File: src/rtl/ps2_keyboard_rx.sv
// PS/2 keyboard receiver: synchronizes and glitch-filters the PS/2 pins,
// deserialises 11-bit frames, folds E0/F0 prefixes into flags and strobes
// each completed scancode (kbint) or framing/timeout fault (err).
module ps2_keyboard_rx #(
   parameter int FILTER_LEN     = 8,
   parameter int TIMEOUT_CYCLES = 5000
) (
   input  logic       clk,
   input  logic       rst,
   input  logic       clkps2,
   input  logic       dataps2,
   output logic [7:0] scancode,
   output logic       extended,
   output logic       released,
   output logic       kbint,
   output logic       err
);

   localparam int FW = $clog2(FILTER_LEN + 1);
   localparam int TW = $clog2(TIMEOUT_CYCLES + 1);

   typedef enum logic [1:0] {IDLE, DATA, PARITY, STOP} state_t;

   // input synchronizers and clock filter
   logic          clk_s1_q, clk_s2_q, dat_s1_q, dat_s2_q;
   logic          filt_q, filt_d;
   logic [FW-1:0] run_q, run_d;
   logic          fe;

   // frame FSM and datapath
   state_t        state_q, state_d;
   logic [2:0]    bitcnt_q, bitcnt_d;
   logic [7:0]    shreg_q, shreg_d;
   logic          par_q, par_d;
   logic [TW-1:0] tmo_q, tmo_d;
   logic          pext_q, pext_d, prel_q, prel_d;

   // output registers
   logic [7:0]    scan_q, scan_d;
   logic          ext_q, ext_d, rel_q, rel_d;
   logic          kbint_q, kbint_d, err_q, err_d;

   // Filtered level flips on the FILTER_LEN-th consecutive opposite sample;
   // fe marks the cycle in which the flip is a 1->0 transition.
   always_comb begin
      filt_d = filt_q;
      run_d  = '0;
      if (clk_s2_q != filt_q) begin
         if (run_q == FW'(FILTER_LEN - 1)) begin
            filt_d = clk_s2_q;
            run_d  = '0;
         end else begin
            run_d = run_q + FW'(1);
         end
      end
      fe = filt_q & ~filt_d;
   end

   // Frame FSM next-state, timeout supervision and frame evaluation
   always_comb begin
      state_d  = state_q;
      bitcnt_d = bitcnt_q;
      shreg_d  = shreg_q;
      par_d    = par_q;
      tmo_d    = tmo_q;
      pext_d   = pext_q;
      prel_d   = prel_q;
      scan_d   = scan_q;
      ext_d    = ext_q;
      rel_d    = rel_q;
      kbint_d  = 1'b0;
      err_d    = 1'b0;

      if (state_q == IDLE) begin
         tmo_d = '0;
         if (fe && !dat_s2_q) begin
            state_d  = DATA;
            bitcnt_d = 3'd0;
            par_d    = 1'b0;
         end
      end else if (tmo_q == TW'(TIMEOUT_CYCLES)) begin
         // device stopped clocking mid-frame: abandon it, any fe here is ignored
         state_d = IDLE;
         tmo_d   = '0;
         err_d   = 1'b1;
         pext_d  = 1'b0;
         prel_d  = 1'b0;
      end else begin
         tmo_d = fe ? '0 : tmo_q + TW'(1);
         if (fe) begin
            case (state_q)
               DATA: begin
                  shreg_d  = {dat_s2_q, shreg_q[7:1]};
                  par_d    = par_q ^ dat_s2_q;
                  bitcnt_d = bitcnt_q + 3'd1;
                  if (bitcnt_q == 3'd7) state_d = PARITY;
               end
               PARITY: begin
                  par_d   = par_q ^ dat_s2_q;
                  state_d = STOP;
               end
               STOP: begin
                  state_d = IDLE;
                  if (!dat_s2_q || !par_q) begin
                     err_d  = 1'b1;
                     pext_d = 1'b0;
                     prel_d = 1'b0;
                  end else if (shreg_q == 8'hE0) begin
                     pext_d = 1'b1;
                  end else if (shreg_q == 8'hF0) begin
                     prel_d = 1'b1;
                  end else begin
                     scan_d  = shreg_q;
                     ext_d   = pext_q;
                     rel_d   = prel_q;
                     kbint_d = 1'b1;
                     pext_d  = 1'b0;
                     prel_d  = 1'b0;
                  end
               end
               default: state_d = IDLE;
            endcase
         end
      end
   end

   // State registers with synchronous reset
   always_ff @(posedge clk) begin
      if (rst) begin
         clk_s1_q <= 1'b1;
         clk_s2_q <= 1'b1;
         dat_s1_q <= 1'b1;
         dat_s2_q <= 1'b1;
         filt_q   <= 1'b1;
         run_q    <= '0;
         state_q  <= IDLE;
         bitcnt_q <= 3'd0;
         shreg_q  <= 8'h00;
         par_q    <= 1'b0;
         tmo_q    <= '0;
         pext_q   <= 1'b0;
         prel_q   <= 1'b0;
         scan_q   <= 8'h00;
         ext_q    <= 1'b0;
         rel_q    <= 1'b0;
         kbint_q  <= 1'b0;
         err_q    <= 1'b0;
      end else begin
         clk_s1_q <= clkps2;
         clk_s2_q <= clk_s1_q;
         dat_s1_q <= dataps2;
         dat_s2_q <= dat_s1_q;
         filt_q   <= filt_d;
         run_q    <= run_d;
         state_q  <= state_d;
         bitcnt_q <= bitcnt_d;
         shreg_q  <= shreg_d;
         par_q    <= par_d;
         tmo_q    <= tmo_d;
         pext_q   <= pext_d;
         prel_q   <= prel_d;
         scan_q   <= scan_d;
         ext_q    <= ext_d;
         rel_q    <= rel_d;
         kbint_q  <= kbint_d;
         err_q    <= err_d;
      end
   end

   assign scancode = scan_q;
   assign extended = ext_q;
   assign released = rel_q;
   assign kbint    = kbint_q;
   assign err      = err_q;

endmodule

File: config.mk
export PLATFORM = asap7
export DESIGN_NAME = ps2_keyboard_rx
export DESIGN_NICKNAME = d
export VERILOG_FILES = /design/src/rtl/ps2_keyboard_rx.sv
export SDC_FILE = /design/constraint.sdc
export NUM_CORES = 1
export LEC_CHECK = 0
export BUFFER_PORTS_ARGS = -buffer_cell BUFx2_ASAP7_75t_R
export CORE_MARGIN = 1
export CORE_UTILIZATION = 30
export CORNER = TC
export DETAILED_ROUTE_END_ITERATION = 6
export GPL_TIMING_DRIVEN = 0
export SLEW_MARGIN = 20
export SYNTH_ARGS = -nofsm -noshare
export SYNTH_HDL_FRONTEND = slang
export SYNTH_SLANG_ARGS = --single-unit
File: constraint.sdc
# times in ps, capacitances in fF
create_clock -name clk -period 325 [get_ports clk]
set_clock_uncertainty 20 [all_clocks]
set_input_delay 16.25 -clock clk [delete_from_list [all_inputs] [get_ports clk]]
set_output_delay 16.25 -clock clk [all_outputs]
set_load 5 [all_outputs]
==> impl_metrics.xml, run 1 <==
<?xml version="1.0" encoding="UTF-8"?>
<metrics>
  <group name="outcome">
    <metric name="status" unit="">completed</metric>
  </group>
  <group name="placed_design">
    <metric name="place.port_buffers" unit="">15</metric>
    <metric name="dpl-instance-area" unit="µm²">37.05</metric>
    <metric name="dp_cells" unit="">348</metric>
    <metric name="finalWeightedCongestion" unit="">0.5177</metric>
    <metric name="dp_hpwl" unit="µm">405.6</metric>
  </group>
  <group name="setup_path">
    <metric name="critPathMostFrequentCell" unit="">OR5x1_ASAP7_75t_R</metric>
    <metric name="cell_type_of_the_slowest_stage_on_the_worst_timing_path" unit="">OR5x1_ASAP7_75t_R</metric>
    <metric name="cpLargestDelayFamily" unit="">simple AND/OR/NAND/NOR gates</metric>
    <metric name="path_max_fanout" unit="">6</metric>
    <metric name="required" unit="ps">357</metric>
    <metric name="timing_worst_setup_path_type" unit="">reg -&gt; reg</metric>
    <metric name="timing.critical_path.from_type" unit="">register</metric>
    <metric name="cpPeakStageDelay" unit="ps">64</metric>
    <metric name="cp.depth" unit="">6</metric>
    <metric name="kind_of_end_point_of_the_critical_path" unit="">register</metric>
    <metric name="timing.reg2reg.worst_path_depth" unit="">6</metric>
    <metric name="worst_ep_arrival_time" unit="ps">353</metric>
    <metric name="critical_path_buf_inv_count" unit="">1</metric>
    <metric name="timing.critical_path.cells" unit="">BUFx6f, OR5x1, OR5x1, OR4x1, XNOR2x1, AND2x2</metric>
  </group>
  <group name="power_and_ir_drop">
    <metric name="vdd_drop_max" unit="mV">2.881</metric>
    <metric name="power.static_leakage" unit="nW">38.44</metric>
    <metric name="power_density" unit="nW/µm²">6807</metric>
  </group>
  <group name="clocking">
    <metric name="cts_tree" unit="">built</metric>
    <metric name="cts.reportedPaths.clkPinSlew" unit="ps">50</metric>
    <metric name="sinks_on_the_clock_net" unit="">50</metric>
    <metric name="h-tree-depth" unit="">2</metric>
    <metric name="insertion_delay" unit="ps">59</metric>
    <metric name="clk_path_buf_depth" unit="">2</metric>
    <metric name="buffer_type_at_the_clock_tree_root" unit="">BUFx2_ASAP7_75t_R</metric>
    <metric name="clock_buffer_count_from_cts" unit="">5</metric>
  </group>
  <group name="worst_hold_path">
    <metric name="hold_class" unit="">in -&gt; reg</metric>
    <metric name="worst_hold_path.num_cells" unit="">5</metric>
  </group>
  <group name="yosys">
    <metric name="postSynth.topFlopCell" unit="">DFFHQNx1_ASAP7_75t_R</metric>
    <metric name="synthAdderAreaFrac" unit="">0</metric>
    <metric name="synth.yosys.seq_area_share" unit="">0.4322</metric>
    <metric name="netlist_top_cells_area" unit="">DFFHQNx1_ASAP7_75t_R, OA211x2_ASAP7_75t_R, AND3x1_ASAP7_75t_R</metric>
    <metric name="syn_area" unit="µm²">33.74</metric>
    <metric name="yosysTopAreaCellShare" unit="">0.4322</metric>
    <metric name="synth_warnings" unit="">1</metric>
    <metric name="synth_compound_gate_area_share" unit="">0.1707</metric>
    <metric name="postSynthRegisterBits" unit="">50</metric>
    <metric name="synth_comb_area_leader" unit="">simple AND/OR/NAND/NOR gates</metric>
    <metric name="postSynth.asyncResetShare" unit="">0</metric>
    <metric name="yosys.area_share.xor_xnor" unit="">0.01945</metric>
    <metric name="synth.most_common_cell" unit="">DFFHQNx1_ASAP7_75t_R</metric>
    <metric name="yosys_cell_types" unit="">33</metric>
    <metric name="synth_nets" unit="">261</metric>
    <metric name="synth_area_leader_cell" unit="">DFFHQNx1_ASAP7_75t_R</metric>
    <metric name="post_synth.cell_area_avg" unit="µm²">0.1313</metric>
    <metric name="post_synth_and_or_nand_nor_area_fraction" unit="">0.2986</metric>
    <metric name="ys_top_cells_by_count" unit="">DFFHQNx1_ASAP7_75t_R, INVx1_ASAP7_75t_R, AND3x1_ASAP7_75t_R</metric>
    <metric name="syn-instance-count" unit="">257</metric>
  </group>
  <group name="global_route">
    <metric name="grtUsageTotal" unit="">0.04383</metric>
    <metric name="gr-usage-m3" unit="">0.08159</metric>
    <metric name="top_usage_layer" unit="">M2</metric>
    <metric name="global_route.usage.m2" unit="">0.1093</metric>
    <metric name="gr_layer_usage_m4" unit="">0.01085</metric>
    <metric name="overall_overflow_remaining_after_global_route" unit="">0</metric>
    <metric name="maximum_number_of_pins_on_one_net_before_global_route_repair" unit="">17</metric>
    <metric name="grt_first_pass_wirelength" unit="µm">943</metric>
    <metric name="first_global_vias" unit="">2060</metric>
  </group>
  <group name="drt">
    <metric name="remaining_drc_errors" unit="">0</metric>
    <metric name="drt.antenna.violating_nets" unit="">0</metric>
    <metric name="drt_pass1_iterations" unit="">4</metric>
    <metric name="route.final.wire_length" unit="µm">559</metric>
    <metric name="wire_per_inst" unit="µm">1.471</metric>
    <metric name="drt_iter0_drc" unit="">31</metric>
    <metric name="via_count" unit="">2285</metric>
    <metric name="via_per_inst" unit="">6.013</metric>
  </group>
  <group name="timing">
    <metric name="period_minus_slack" unit="ps">320.4</metric>
    <metric name="whs" unit="ps">11.90</metric>
    <metric name="worst_slew_pin_slew" unit="ps">60.14</metric>
    <metric name="final-max-slew-violation-count" unit="">0</metric>
    <metric name="max-slew-margin-rel" unit="">0.8121</metric>
    <metric name="final-hold-violation-count" unit="">0</metric>
    <metric name="setup_viol_count_final" unit="">0</metric>
    <metric name="post-route-period-util" unit="">0.9860</metric>
    <metric name="max_freq" unit="MHz">3121</metric>
    <metric name="rsz_0062_raised_after_global_routing" unit="">yes</metric>
  </group>
  <group name="die">
    <metric name="die_y" unit="µm">12.60</metric>
    <metric name="die_area" unit="µm²">158.9</metric>
    <metric name="core" unit="µm²">108.0</metric>
    <metric name="boundaryPins" unit="">16</metric>
    <metric name="start_util" unit="">0.3123</metric>
    <metric name="std_cell_rows" unit="">38</metric>
    <metric name="die_w" unit="µm">12.60</metric>
  </group>
  <group name="layout">
    <metric name="area_delta_synth_final" unit="%">17.81</metric>
    <metric name="layout-drive-gt1-share" unit="">0.3553</metric>
    <metric name="antenna-diode-count" unit="">0</metric>
    <metric name="finalNetCount" unit="">307</metric>
    <metric name="postLayoutCoreUtil" unit="">0.3679</metric>
    <metric name="layout.cell_area.non_filler" unit="µm²">39.75</metric>
    <metric name="final_cells" unit="">380</metric>
  </group>
  <group name="flow_run">
    <metric name="timing.max_cap.violations" unit="">0</metric>
  </group>
</metrics>
==> path summary, 6_finish.rpt <==
| path | from | end | slack, ps |
|---|---|---|---|
| setup reg to reg | tmo_q[1] | tmo_q[12] | 5 |
| hold / removal | rst | shreg_q[2] | 12 |
| hold reg to reg | clk_s1_q | clk_s2_q | 24 |
| setup / recovery | tmo_q[1] | tmo_q[12] | 5 |
==> worst reg2reg max path: stages (launching register included) <==
cell and delay (ps):
DFFHQNx1_ASAP7_75t_R 61, BUFx6f_ASAP7_75t_R 24, OR5x1_ASAP7_75t_R 58, OR5x1_ASAP7_75t_R 64, OR4x1_ASAP7_75t_R 50, XNOR2x1_ASAP7_75t_R 14
AND2x2_ASAP7_75t_R 22
==> power by group <==
part	internal [mW]	leakage (nW)	total (mW)	switching (mW)
sequential	0.181	11.0	0.181	0.000559
clock	0.0206	0.622	0.0813	0.0608
combinational	0.00387	26.8	0.00795	0.00405
==> state kept, by name, summed over array words and instances (netlist names), 2 cells and up <==
register and cells:
shreg_q 8, bitcnt_q 3, tmo_q 13, run_q 4
scancode 8, state_q 2
==> kinds of logic (layout without fill, tap and decap cells) <==
group	after synthesis	after routing
AOI/OAI and AO/OA	48	48
xor gates and xnor gates	4	4
buffers and inverters	49	96
DFF	50	50
and+or+nand+nor	106	106
==> cell usage in the layout, fill, tap and decap left out <==
cell type and count:
NAND2x1_ASAP7_75t_R 19, AOI21x1_ASAP7_75t_R 1, OR3x1_ASAP7_75t_R 18, OR2x2_ASAP7_75t_R 7
OR4x1_ASAP7_75t_R 7, BUFx3_ASAP7_75t_R 15, AO32x1_ASAP7_75t_R 1, BUFx2_ASAP7_75t_R 38
AND2x2_ASAP7_75t_R 11, NOR3x1_ASAP7_75t_R 1, XNOR2x1_ASAP7_75t_R 1, AND5x2_ASAP7_75t_R 1
AO33x2_ASAP7_75t_R 2, AO21x1_ASAP7_75t_R 10, OR5x1_ASAP7_75t_R 4, DFFHQNx2_ASAP7_75t_R 1
BUFx6f_ASAP7_75t_R 3, INVx1_ASAP7_75t_R 37, NOR2x1_ASAP7_75t_R 7, INVx5_ASAP7_75t_R 1
OA33x2_ASAP7_75t_R 1, NAND2x2_ASAP7_75t_R 2, AOI221x1_ASAP7_75t_R 1, AND5x1_ASAP7_75t_R 4
AND4x1_ASAP7_75t_R 2, INVx3_ASAP7_75t_R 2, AND3x1_ASAP7_75t_R 21, OA21x2_ASAP7_75t_R 3
OA211x2_ASAP7_75t_R 17, XOR2x2_ASAP7_75t_R 3, DFFHQNx1_ASAP7_75t_R 49, OAI21x1_ASAP7_75t_R 6
AO221x1_ASAP7_75t_R 1, NAND3x1_ASAP7_75t_R 1, AOI211x1_ASAP7_75t_R 5, AND4x2_ASAP7_75t_R 1
==> cell type report <==
type,count,area (µm²)
Timing Repair Buffer,39,3.106
Sequential cell,50,14.59
Inverter,37,1.618
Tap cell,76,2.216
Clock buffer,5,0.3645
Multi-Input combinational cell,158,16.55
Clock inverter,3,0.2479
Buffer,12,1.050
Fill cell,517,68.29
==> through the flow <==
step	power [mW]	setup TNS (ps)	setup slack, ps
6_report	0.2705	0	4.551
5_1_grt	0.2787	-4.165	-4.165
4_1_cts	0.2727	0	0.7619
3_5_place_dp	0.1957	-243.2	-19.94
3_3_place_gp	0.1957	-234.9	-17.33
2_1_floorplan	0.1940	0	7.070
==> per-layer routing <==
layer	vias up	wire [µm]
M1	984	-
M2	1215	252
M3	78	261
M4	8	35
M5	0	10
M6	0	0
M7	-	0
==> repair_timing <==
item | 4_1_cts | 5_1_grt
gates resized for setup | 0 | 2
hold endpoints to repair | 9 | 2
setup buffers | 5 | 9
setup endpoints to repair | 29 | 17
pin swaps | 2 | 2
hold buffers | 8 | 2
Note: power is estimated with default switching activity, not from simulation.
==> run 2, diff against run 1 <==
--- a/config.mk
+++ b/config.mk
@@ -7,7 +7,7 @@
 export LEC_CHECK = 0
 export BUFFER_PORTS_ARGS = -buffer_cell BUFx2_ASAP7_75t_R
 export CORE_MARGIN = 1
-export CORE_UTILIZATION = 30
+export CORE_UTILIZATION = 39
 export CORNER = TC
 export DETAILED_ROUTE_END_ITERATION = 6
 export GPL_TIMING_DRIVEN = 0
==> constraint.sdc (replaced) <==
# times in ps, capacitances in fF
create_clock -name clk -period 260 [get_ports clk]
set_clock_uncertainty 20 [all_clocks]
set_input_delay 13 -clock clk [delete_from_list [all_inputs] [get_ports clk]]
set_output_delay 13 -clock clk [all_outputs]
set_load 5 [all_outputs]
==> run 2 against run 1 <==
Non-clock buffer count is 31 higher. Sequential share of layout area decreased by 3.0 points. Utilization up 14 points. Critical path depth unchanged. Via count is 10% higher. Worst hold slack got worse by 0.55 ps. Critical path type unchanged. Flip-flop and latch count unchanged. Largest cell class unchanged. Cell count is 5.8% higher. Critical endpoint is now scancode[4]. Register-to-register slack worse by 49 ps. Combinational power grew 36%. Clock power increased by 22%. The flow now finishes with violations (negative setup slack).
==> impl_metrics.xml, run 2 (synthesis results as in run 1) <==
<?xml version="1.0" encoding="UTF-8"?>
<metrics>
  <group name="drt">
    <metric name="dr_wl_m4" unit="µm">48</metric>
    <metric name="wl_m3" unit="µm">285</metric>
    <metric name="via_per_inst" unit="">6.254</metric>
    <metric name="remaining_drc_errors" unit="">0</metric>
    <metric name="drt_pass1_iterations" unit="">3</metric>
    <metric name="drt-m2-wl" unit="µm">264</metric>
    <metric name="via_count" unit="">2514</metric>
    <metric name="route.final.wire_length" unit="µm">610</metric>
    <metric name="wire_per_inst" unit="µm">1.517</metric>
    <metric name="drt_iter0_drc" unit="">83</metric>
    <metric name="drt.antenna.violating_nets" unit="">0</metric>
  </group>
  <group name="placed_design">
    <metric name="dp_cells" unit="">340</metric>
    <metric name="place.port_buffers" unit="">15</metric>
    <metric name="finalWeightedCongestion" unit="">0.5160</metric>
    <metric name="pre_cts_slack" unit="ps">-77.18</metric>
    <metric name="dpl-instance-area" unit="µm²">36.90</metric>
    <metric name="dp_hpwl" unit="µm">398.7</metric>
  </group>
  <group name="layout">
    <metric name="antenna-diode-count" unit="">0</metric>
    <metric name="layout-drive-gt1-share" unit="">0.4222</metric>
    <metric name="final_cells" unit="">402</metric>
    <metric name="max_ffs_per_register" unit="">13</metric>
    <metric name="area_delta_synth_final" unit="%">28.00</metric>
    <metric name="mostFrequentLayoutCells" unit="">DFFHQNx1_ASAP7_75t_R, BUFx3_ASAP7_75t_R, INVx1_ASAP7_75t_R</metric>
    <metric name="largest-register" unit="">tmo_q</metric>
    <metric name="final_common_cell" unit="">DFFHQNx1_ASAP7_75t_R</metric>
    <metric name="finalNetCount" unit="">338</metric>
    <metric name="layout.cell_area.non_filler" unit="µm²">43.19</metric>
  </group>
  <group name="flow_run">
    <metric name="timing.max_cap.violations" unit="">0</metric>
  </group>
  <group name="outcome">
    <metric name="failed_checks" unit="">negative setup slack</metric>
    <metric name="status" unit="">finished with violations</metric>
  </group>
  <group name="global_route">
    <metric name="grt_first_pass_wirelength" unit="µm">999</metric>
    <metric name="global_route.usage.m2" unit="">0.1479</metric>
    <metric name="overall_overflow_remaining_after_global_route" unit="">0</metric>
    <metric name="maximum_number_of_pins_on_one_net_before_global_route_repair" unit="">15</metric>
    <metric name="gr_layer_usage_m4" unit="">0.01776</metric>
    <metric name="first_global_vias" unit="">2219</metric>
    <metric name="top_usage_layer" unit="">M2</metric>
    <metric name="gr-usage-m3" unit="">0.1157</metric>
    <metric name="grtUsageTotal" unit="">0.06080</metric>
  </group>
  <group name="timing">
    <metric name="period_minus_slack" unit="ps">304.0</metric>
    <metric name="post-route-worst-setup-slack" unit="ps">-44.03</metric>
    <metric name="post-route-period-util" unit="">1.169</metric>
    <metric name="worst_slew_pin_slew" unit="ps">60.79</metric>
    <metric name="whs" unit="ps">11.35</metric>
    <metric name="final-hold-violation-count" unit="">0</metric>
    <metric name="setup_viol_count_final" unit="">41</metric>
    <metric name="max-slew-margin-rel" unit="">0.8100</metric>
    <metric name="final-max-slew-violation-count" unit="">0</metric>
    <metric name="rsz_0062_raised_after_global_routing" unit="">yes</metric>
    <metric name="max_freq" unit="MHz">3289</metric>
  </group>
  <group name="power_and_ir_drop">
    <metric name="power_density" unit="nW/µm²">7792</metric>
    <metric name="power.static_leakage" unit="nW">47.19</metric>
    <metric name="design_power_total" unit="µW">336.5</metric>
    <metric name="vdd_drop_max" unit="mV">2.446</metric>
  </group>
  <group name="setup_path">
    <metric name="required" unit="ps">299</metric>
    <metric name="cpPeakStageDelay" unit="ps">63</metric>
    <metric name="timing_worst_setup_path_type" unit="">reg -&gt; reg</metric>
    <metric name="critical_path_buf_inv_count" unit="">1</metric>
    <metric name="timing.critical_path.cells" unit="">OR2x2, OR5x1, OR4x1, BUFx6f, OR3x1, OA211x2</metric>
    <metric name="path_max_fanout" unit="">10</metric>
    <metric name="timing.critical_path.from_type" unit="">register</metric>
    <metric name="kind_of_end_point_of_the_critical_path" unit="">register</metric>
    <metric name="worst_ep_arrival_time" unit="ps">343</metric>
    <metric name="cpLargestDelayFamily" unit="">simple AND/OR/NAND/NOR gates</metric>
    <metric name="cell_type_of_the_slowest_stage_on_the_worst_timing_path" unit="">DFFHQNx1_ASAP7_75t_R</metric>
  </group>
  <group name="clocking">
    <metric name="clock_buffer_count_from_cts" unit="">5</metric>
    <metric name="buffer_type_at_the_clock_tree_root" unit="">BUFx2_ASAP7_75t_R</metric>
    <metric name="insertion_delay" unit="ps">57</metric>
    <metric name="cts_tree" unit="">built</metric>
    <metric name="clk_path_buf_depth" unit="">2</metric>
    <metric name="cts.reportedPaths.clkPinSlew" unit="ps">45</metric>
    <metric name="sinks_on_the_clock_net" unit="">50</metric>
    <metric name="h-tree-depth" unit="">2</metric>
  </group>
  <group name="worst_hold_path">
    <metric name="hold_class" unit="">in -&gt; reg</metric>
  </group>
  <group name="die">
    <metric name="core" unit="µm²">84.77</metric>
    <metric name="die_w" unit="µm">11.30</metric>
    <metric name="die_area" unit="µm²">127.7</metric>
    <metric name="die_y" unit="µm">11.30</metric>
    <metric name="std_cell_rows" unit="">34</metric>
    <metric name="boundaryPins" unit="">16</metric>
    <metric name="start_util" unit="">0.3980</metric>
  </group>
</metrics>
run 2: changes by cell type in the layout (fill, tap and decap cells not counted), sizes merged:
cell / before / now
BUF: 56 / 88
INV: 40 / 38
run 2: final cells by class:
type	instances	area [µm²]
Timing Repair Buffer	71	6.255
Sequential cell	50	14.58
Multi-Input combinational cell	158	17.09
Buffer	11	1.108
Fill cell	417	41.58
Clock buffer	6	0.4811
Inverter	37	1.618
Clock inverter	1	0.07290
Tap cell	68	1.983
run 2: final timing paths:
path	to	start	depth (start not counted)	slack (ps)
min	shreg_q[1]	rst	5	11
max	scancode[4]	run_q[0]	6	-44
min reg2reg	dat_s2_q	dat_s1_q	1	24
max reg2reg	scancode[4]	run_q[0]	6	-44
run 2: timing repair:
| action | CTS | global route |
|---|---|---|
| endpoints found under the hold margin | 9 | 0 |
| resized for setup | 16 | 5 |
| pin swaps | 26 | 20 |
| endpoints found under the setup margin | 41 | 41 |
| cloned | 1 | 0 |
| hold buffers | 10 | 0 |
| setup buffers | 37 | 9 |
run 2: power breakdown:
group	internal, mW	switching [mW]
clock network	0.0284	0.0707
registers	0.226	0.000734
logic	0.00541	0.00531
run 2: per-stage QoR:
step	util	setup TNS [ps]
global placement	0.4353	-2224
finish	0.5095	-1226
global route	0.5095	-1504
floorplan	-	-1402
detailed placement	0.4353	-2179
CTS	0.5002	-1189
run 2: routing by layer:
layer  up-vias  share of wire
M1        1045              -
M2        1338           0.43
M3         120           0.47
M4          11          0.079
M5           0          0.018
M6           0              0
M7           -              0
run 2: worst min-delay path: stages:
cell and delay [ps]:
BUFx2_ASAP7_75t_R 13, BUFx2_ASAP7_75t_R 18, BUFx2_ASAP7_75t_R 18, BUFx2_ASAP7_75t_R 32, AOI211x1_ASAP7_75t_R 15
==> run 3, diff against run 2 <==
--- a/config.mk
+++ b/config.mk
@@ -11,6 +11,7 @@
 export CORNER = TC
 export DETAILED_ROUTE_END_ITERATION = 6
 export GPL_TIMING_DRIVEN = 0
+export REMOVE_ABC_BUFFERS = 1
 export SLEW_MARGIN = 20
 export SYNTH_ARGS = -nofsm -noshare
 export SYNTH_HDL_FRONTEND = slang
==> run 3 against run 2 <==
The flow still finishes with violations (negative setup slack). Via count shrank 0.68%. Final area fell by 2.9%. Die area did not move. Largest power group unchanged. Power grew 5.2%. Critical endpoint is now scancode[3]. First-iteration DRC count decreased by 19%. Wire length increased by 4.1%. Combinational power shrank 6%. Flip-flop and latch count unchanged. Utilization decreased by 1.5 points. Fmax decreased by 0.68%. Global-route usage up 0.19 points. Critical path depth is the same.
==> impl_metrics.xml, run 3 (synthesis results as in run 1) <==
<?xml version="1.0" encoding="UTF-8"?>
<metrics>
  <group name="placed_design">
    <metric name="place.port_buffers" unit="">15</metric>
    <metric name="dp_hpwl" unit="µm">367.9</metric>
    <metric name="dpl-instance-area" unit="µm²">35.76</metric>
    <metric name="finalWeightedCongestion" unit="">0.5202</metric>
  </group>
  <group name="layout">
    <metric name="max_ffs_per_register" unit="">13</metric>
    <metric name="antenna-diode-count" unit="">0</metric>
    <metric name="finalNetCount" unit="">324</metric>
    <metric name="area_delta_synth_final" unit="%">24.24</metric>
    <metric name="layout-drive-gt1-share" unit="">0.4143</metric>
    <metric name="mostFrequentLayoutCells" unit="">DFFHQNx1_ASAP7_75t_R, INVx1_ASAP7_75t_R, BUFx2_ASAP7_75t_R, BUFx3_ASAP7_75t_R, AND3x1_ASAP7_75t_R</metric>
    <metric name="postLayoutCoreUtil" unit="">0.4945</metric>
    <metric name="final_common_cell" unit="">DFFHQNx1_ASAP7_75t_R</metric>
    <metric name="layout.cell_area.non_filler" unit="µm²">41.92</metric>
    <metric name="nFillCells" unit="">447</metric>
    <metric name="largest-register" unit="">tmo_q</metric>
  </group>
  <group name="clocking">
    <metric name="sinks_on_the_clock_net" unit="">50</metric>
    <metric name="cts.reportedPaths.clkPinSlew" unit="ps">46</metric>
    <metric name="clock_buffer_count_from_cts" unit="">5</metric>
    <metric name="clk_path_buf_depth" unit="">2</metric>
    <metric name="h-tree-depth" unit="">2</metric>
    <metric name="buffer_type_at_the_clock_tree_root" unit="">BUFx2_ASAP7_75t_R</metric>
    <metric name="cts_tree" unit="">built</metric>
    <metric name="insertion_delay" unit="ps">59</metric>
  </group>
  <group name="timing">
    <metric name="rsz_0062_raised_after_global_routing" unit="">yes</metric>
    <metric name="max_freq" unit="MHz">3267</metric>
    <metric name="worst_slew_pin_slew" unit="ps">188.0</metric>
    <metric name="post-route-worst-setup-slack" unit="ps">-46.12</metric>
    <metric name="post-route-period-util" unit="">1.177</metric>
    <metric name="period_minus_slack" unit="ps">306.1</metric>
    <metric name="final-hold-violation-count" unit="">0</metric>
    <metric name="max-slew-margin-rel" unit="">0.4124</metric>
    <metric name="final-max-slew-violation-count" unit="">0</metric>
    <metric name="setup_viol_count_final" unit="">40</metric>
  </group>
  <group name="drt">
    <metric name="via_per_inst" unit="">6.419</metric>
    <metric name="drt_pass1_iterations" unit="">3</metric>
    <metric name="wire_per_inst" unit="µm">1.632</metric>
    <metric name="route.final.wire_length" unit="µm">635</metric>
    <metric name="drt_iter0_drc" unit="">67</metric>
    <metric name="remaining_drc_errors" unit="">0</metric>
    <metric name="drt.antenna.violating_nets" unit="">0</metric>
    <metric name="via_count" unit="">2497</metric>
  </group>
  <group name="global_route">
    <metric name="top_usage_layer" unit="">M2</metric>
    <metric name="gr_layer_usage_m4" unit="">0.01937</metric>
    <metric name="grt_first_pass_wirelength" unit="mm">1.039</metric>
    <metric name="grtUsageTotal" unit="">0.06272</metric>
    <metric name="gr-usage-m3" unit="">0.1315</metric>
    <metric name="global_route.usage.m2" unit="">0.1371</metric>
    <metric name="overall_overflow_remaining_after_global_route" unit="">0</metric>
    <metric name="first_global_vias" unit="">2349</metric>
    <metric name="maximum_number_of_pins_on_one_net_before_global_route_repair" unit="">30</metric>
  </group>
  <group name="die">
    <metric name="die_area" unit="µm²">127.7</metric>
    <metric name="boundaryPins" unit="">16</metric>
    <metric name="die_y" unit="µm">11.30</metric>
    <metric name="start_util" unit="">0.3980</metric>
    <metric name="std_cell_rows" unit="">34</metric>
    <metric name="die_w" unit="µm">11.30</metric>
    <metric name="core" unit="µm²">84.77</metric>
  </group>
  <group name="setup_path">
    <metric name="cell_type_of_the_slowest_stage_on_the_worst_timing_path" unit="">DFFHQNx1_ASAP7_75t_R</metric>
    <metric name="cpLargestDelayFamily" unit="">simple AND/OR/NAND/NOR gates</metric>
    <metric name="critical_path_buf_inv_count" unit="">1</metric>
    <metric name="timing_worst_setup_path_type" unit="">reg -&gt; reg</metric>
    <metric name="required" unit="ps">302</metric>
    <metric name="cpPeakStageDelay" unit="ps">63</metric>
    <metric name="timing.critical_path.from_type" unit="">register</metric>
    <metric name="timing.rr.start" unit="">run_q[0]</metric>
    <metric name="timing.critical_path.cells" unit="">OR2x2, OR5x1, BUFx3, OR4x1, OR3x1, OA211x2</metric>
    <metric name="kind_of_end_point_of_the_critical_path" unit="">register</metric>
    <metric name="path_max_fanout" unit="">5</metric>
    <metric name="worst_ep_arrival_time" unit="ps">348</metric>
    <metric name="startpoint" unit="">run_q[0]</metric>
  </group>
  <group name="worst_hold_path">
    <metric name="holdCritStartpoint" unit="">rst</metric>
    <metric name="hold_class" unit="">in -&gt; reg</metric>
  </group>
  <group name="outcome">
    <metric name="status" unit="">finished with violations</metric>
    <metric name="failed_checks" unit="">negative setup slack</metric>
  </group>
  <group name="power_and_ir_drop">
    <metric name="p_sw_frac" unit="">0.2293</metric>
    <metric name="net-switching-power" unit="µW">81.18</metric>
    <metric name="power.static_leakage" unit="nW">43.50</metric>
    <metric name="vdd_drop_max" unit="mV">2.181</metric>
    <metric name="power_frac_seq" unit="">0.640</metric>
    <metric name="power_density" unit="nW/µm²">8445</metric>
    <metric name="clock_network_fraction_of_total_power" unit="">0.331</metric>
    <metric name="power.internal" unit="µW">272.8</metric>
    <metric name="pwr-share-comb" unit="">0.029</metric>
  </group>
  <group name="flow_run">
    <metric name="timing.max_cap.violations" unit="">0</metric>
  </group>
</metrics>
-- run 3: layer usage --
metal,up-vias,share of wire,routed length [µm]
M7,-,0,0
M3,108,0.51,322
M2,1349,0.40,252
M4,17,0.072,46
M6,0,0,0
M1,1023,-,-
M5,0,0.022,14
-- run 3: what timing repair did --
action / CTS / global route
pin swaps: 22 / 13
setup endpoints to repair: 41 / 41
resized for setup: 15 / 3
setup buffers: 34 / 6
hold endpoints to repair: 9 / 3
cloned: 1 / 1
hold buffers: 11 / 1
-- run 3: final timing paths --
check,end,depth (start not counted),slack (ps)
max,scancode[3],6,-46
min,bitcnt_q[2],5,3
max reg2reg,scancode[3],6,-46
min reg2reg,dat_s2_q,1,25
-- run 3: final cells by class --
cell class                      instances  area [µm²]  share of cell area
Multi-Input combinational cell        160       17.25              0.4115
Sequential cell                        50       14.62              0.3489
Timing Repair Buffer                   66       5.701              0.1360
Tap cell                               68       1.983             0.04730
Inverter                               37       1.618             0.03861
Clock buffer                            7      0.6415             0.01530
Clock inverter                          1      0.1021            0.002435
-- run 3: worst reg2reg max path: cells and delay by family (launching register included) --
kind	cells	stage delay [ps]
flip-flops	1	63
AND/OR/NAND/NOR	4	165
AO/OA/AOI/OAI	1	35
buffers and inverters	1	28
-- run 3: stage by stage --
stage	total power [mW]	cells	setup TNS (ps)	hold WS (ps)	worst slack, ps
finish	0.3540	389	-1281	2.548	-46.12
CTS	0.3540	382	-1232	-14.10	-48.32
floorplan	0.2408	245	-2106	-11.31	-82.50
detailed placement	0.2435	328	-3163	19.51	-111.7
global placement	0.2434	328	-3204	19.54	-112.4
global route	0.3616	389	-1653	2.737	-56.03
-- run 3: power groups by stage --
stage | Sequential [mW] | Clock, mW | Combinational, mW
finish | 0.227 | 0.117 | 0.0102
global placement | 0.237 | 0 | 0.00605
global route | 0.227 | 0.124 | 0.0107
detailed placement | 0.237 | 0 | 0.00609
CTS | 0.227 | 0.118 | 0.00956
floorplan | 0.237 | 0 | 0.00352
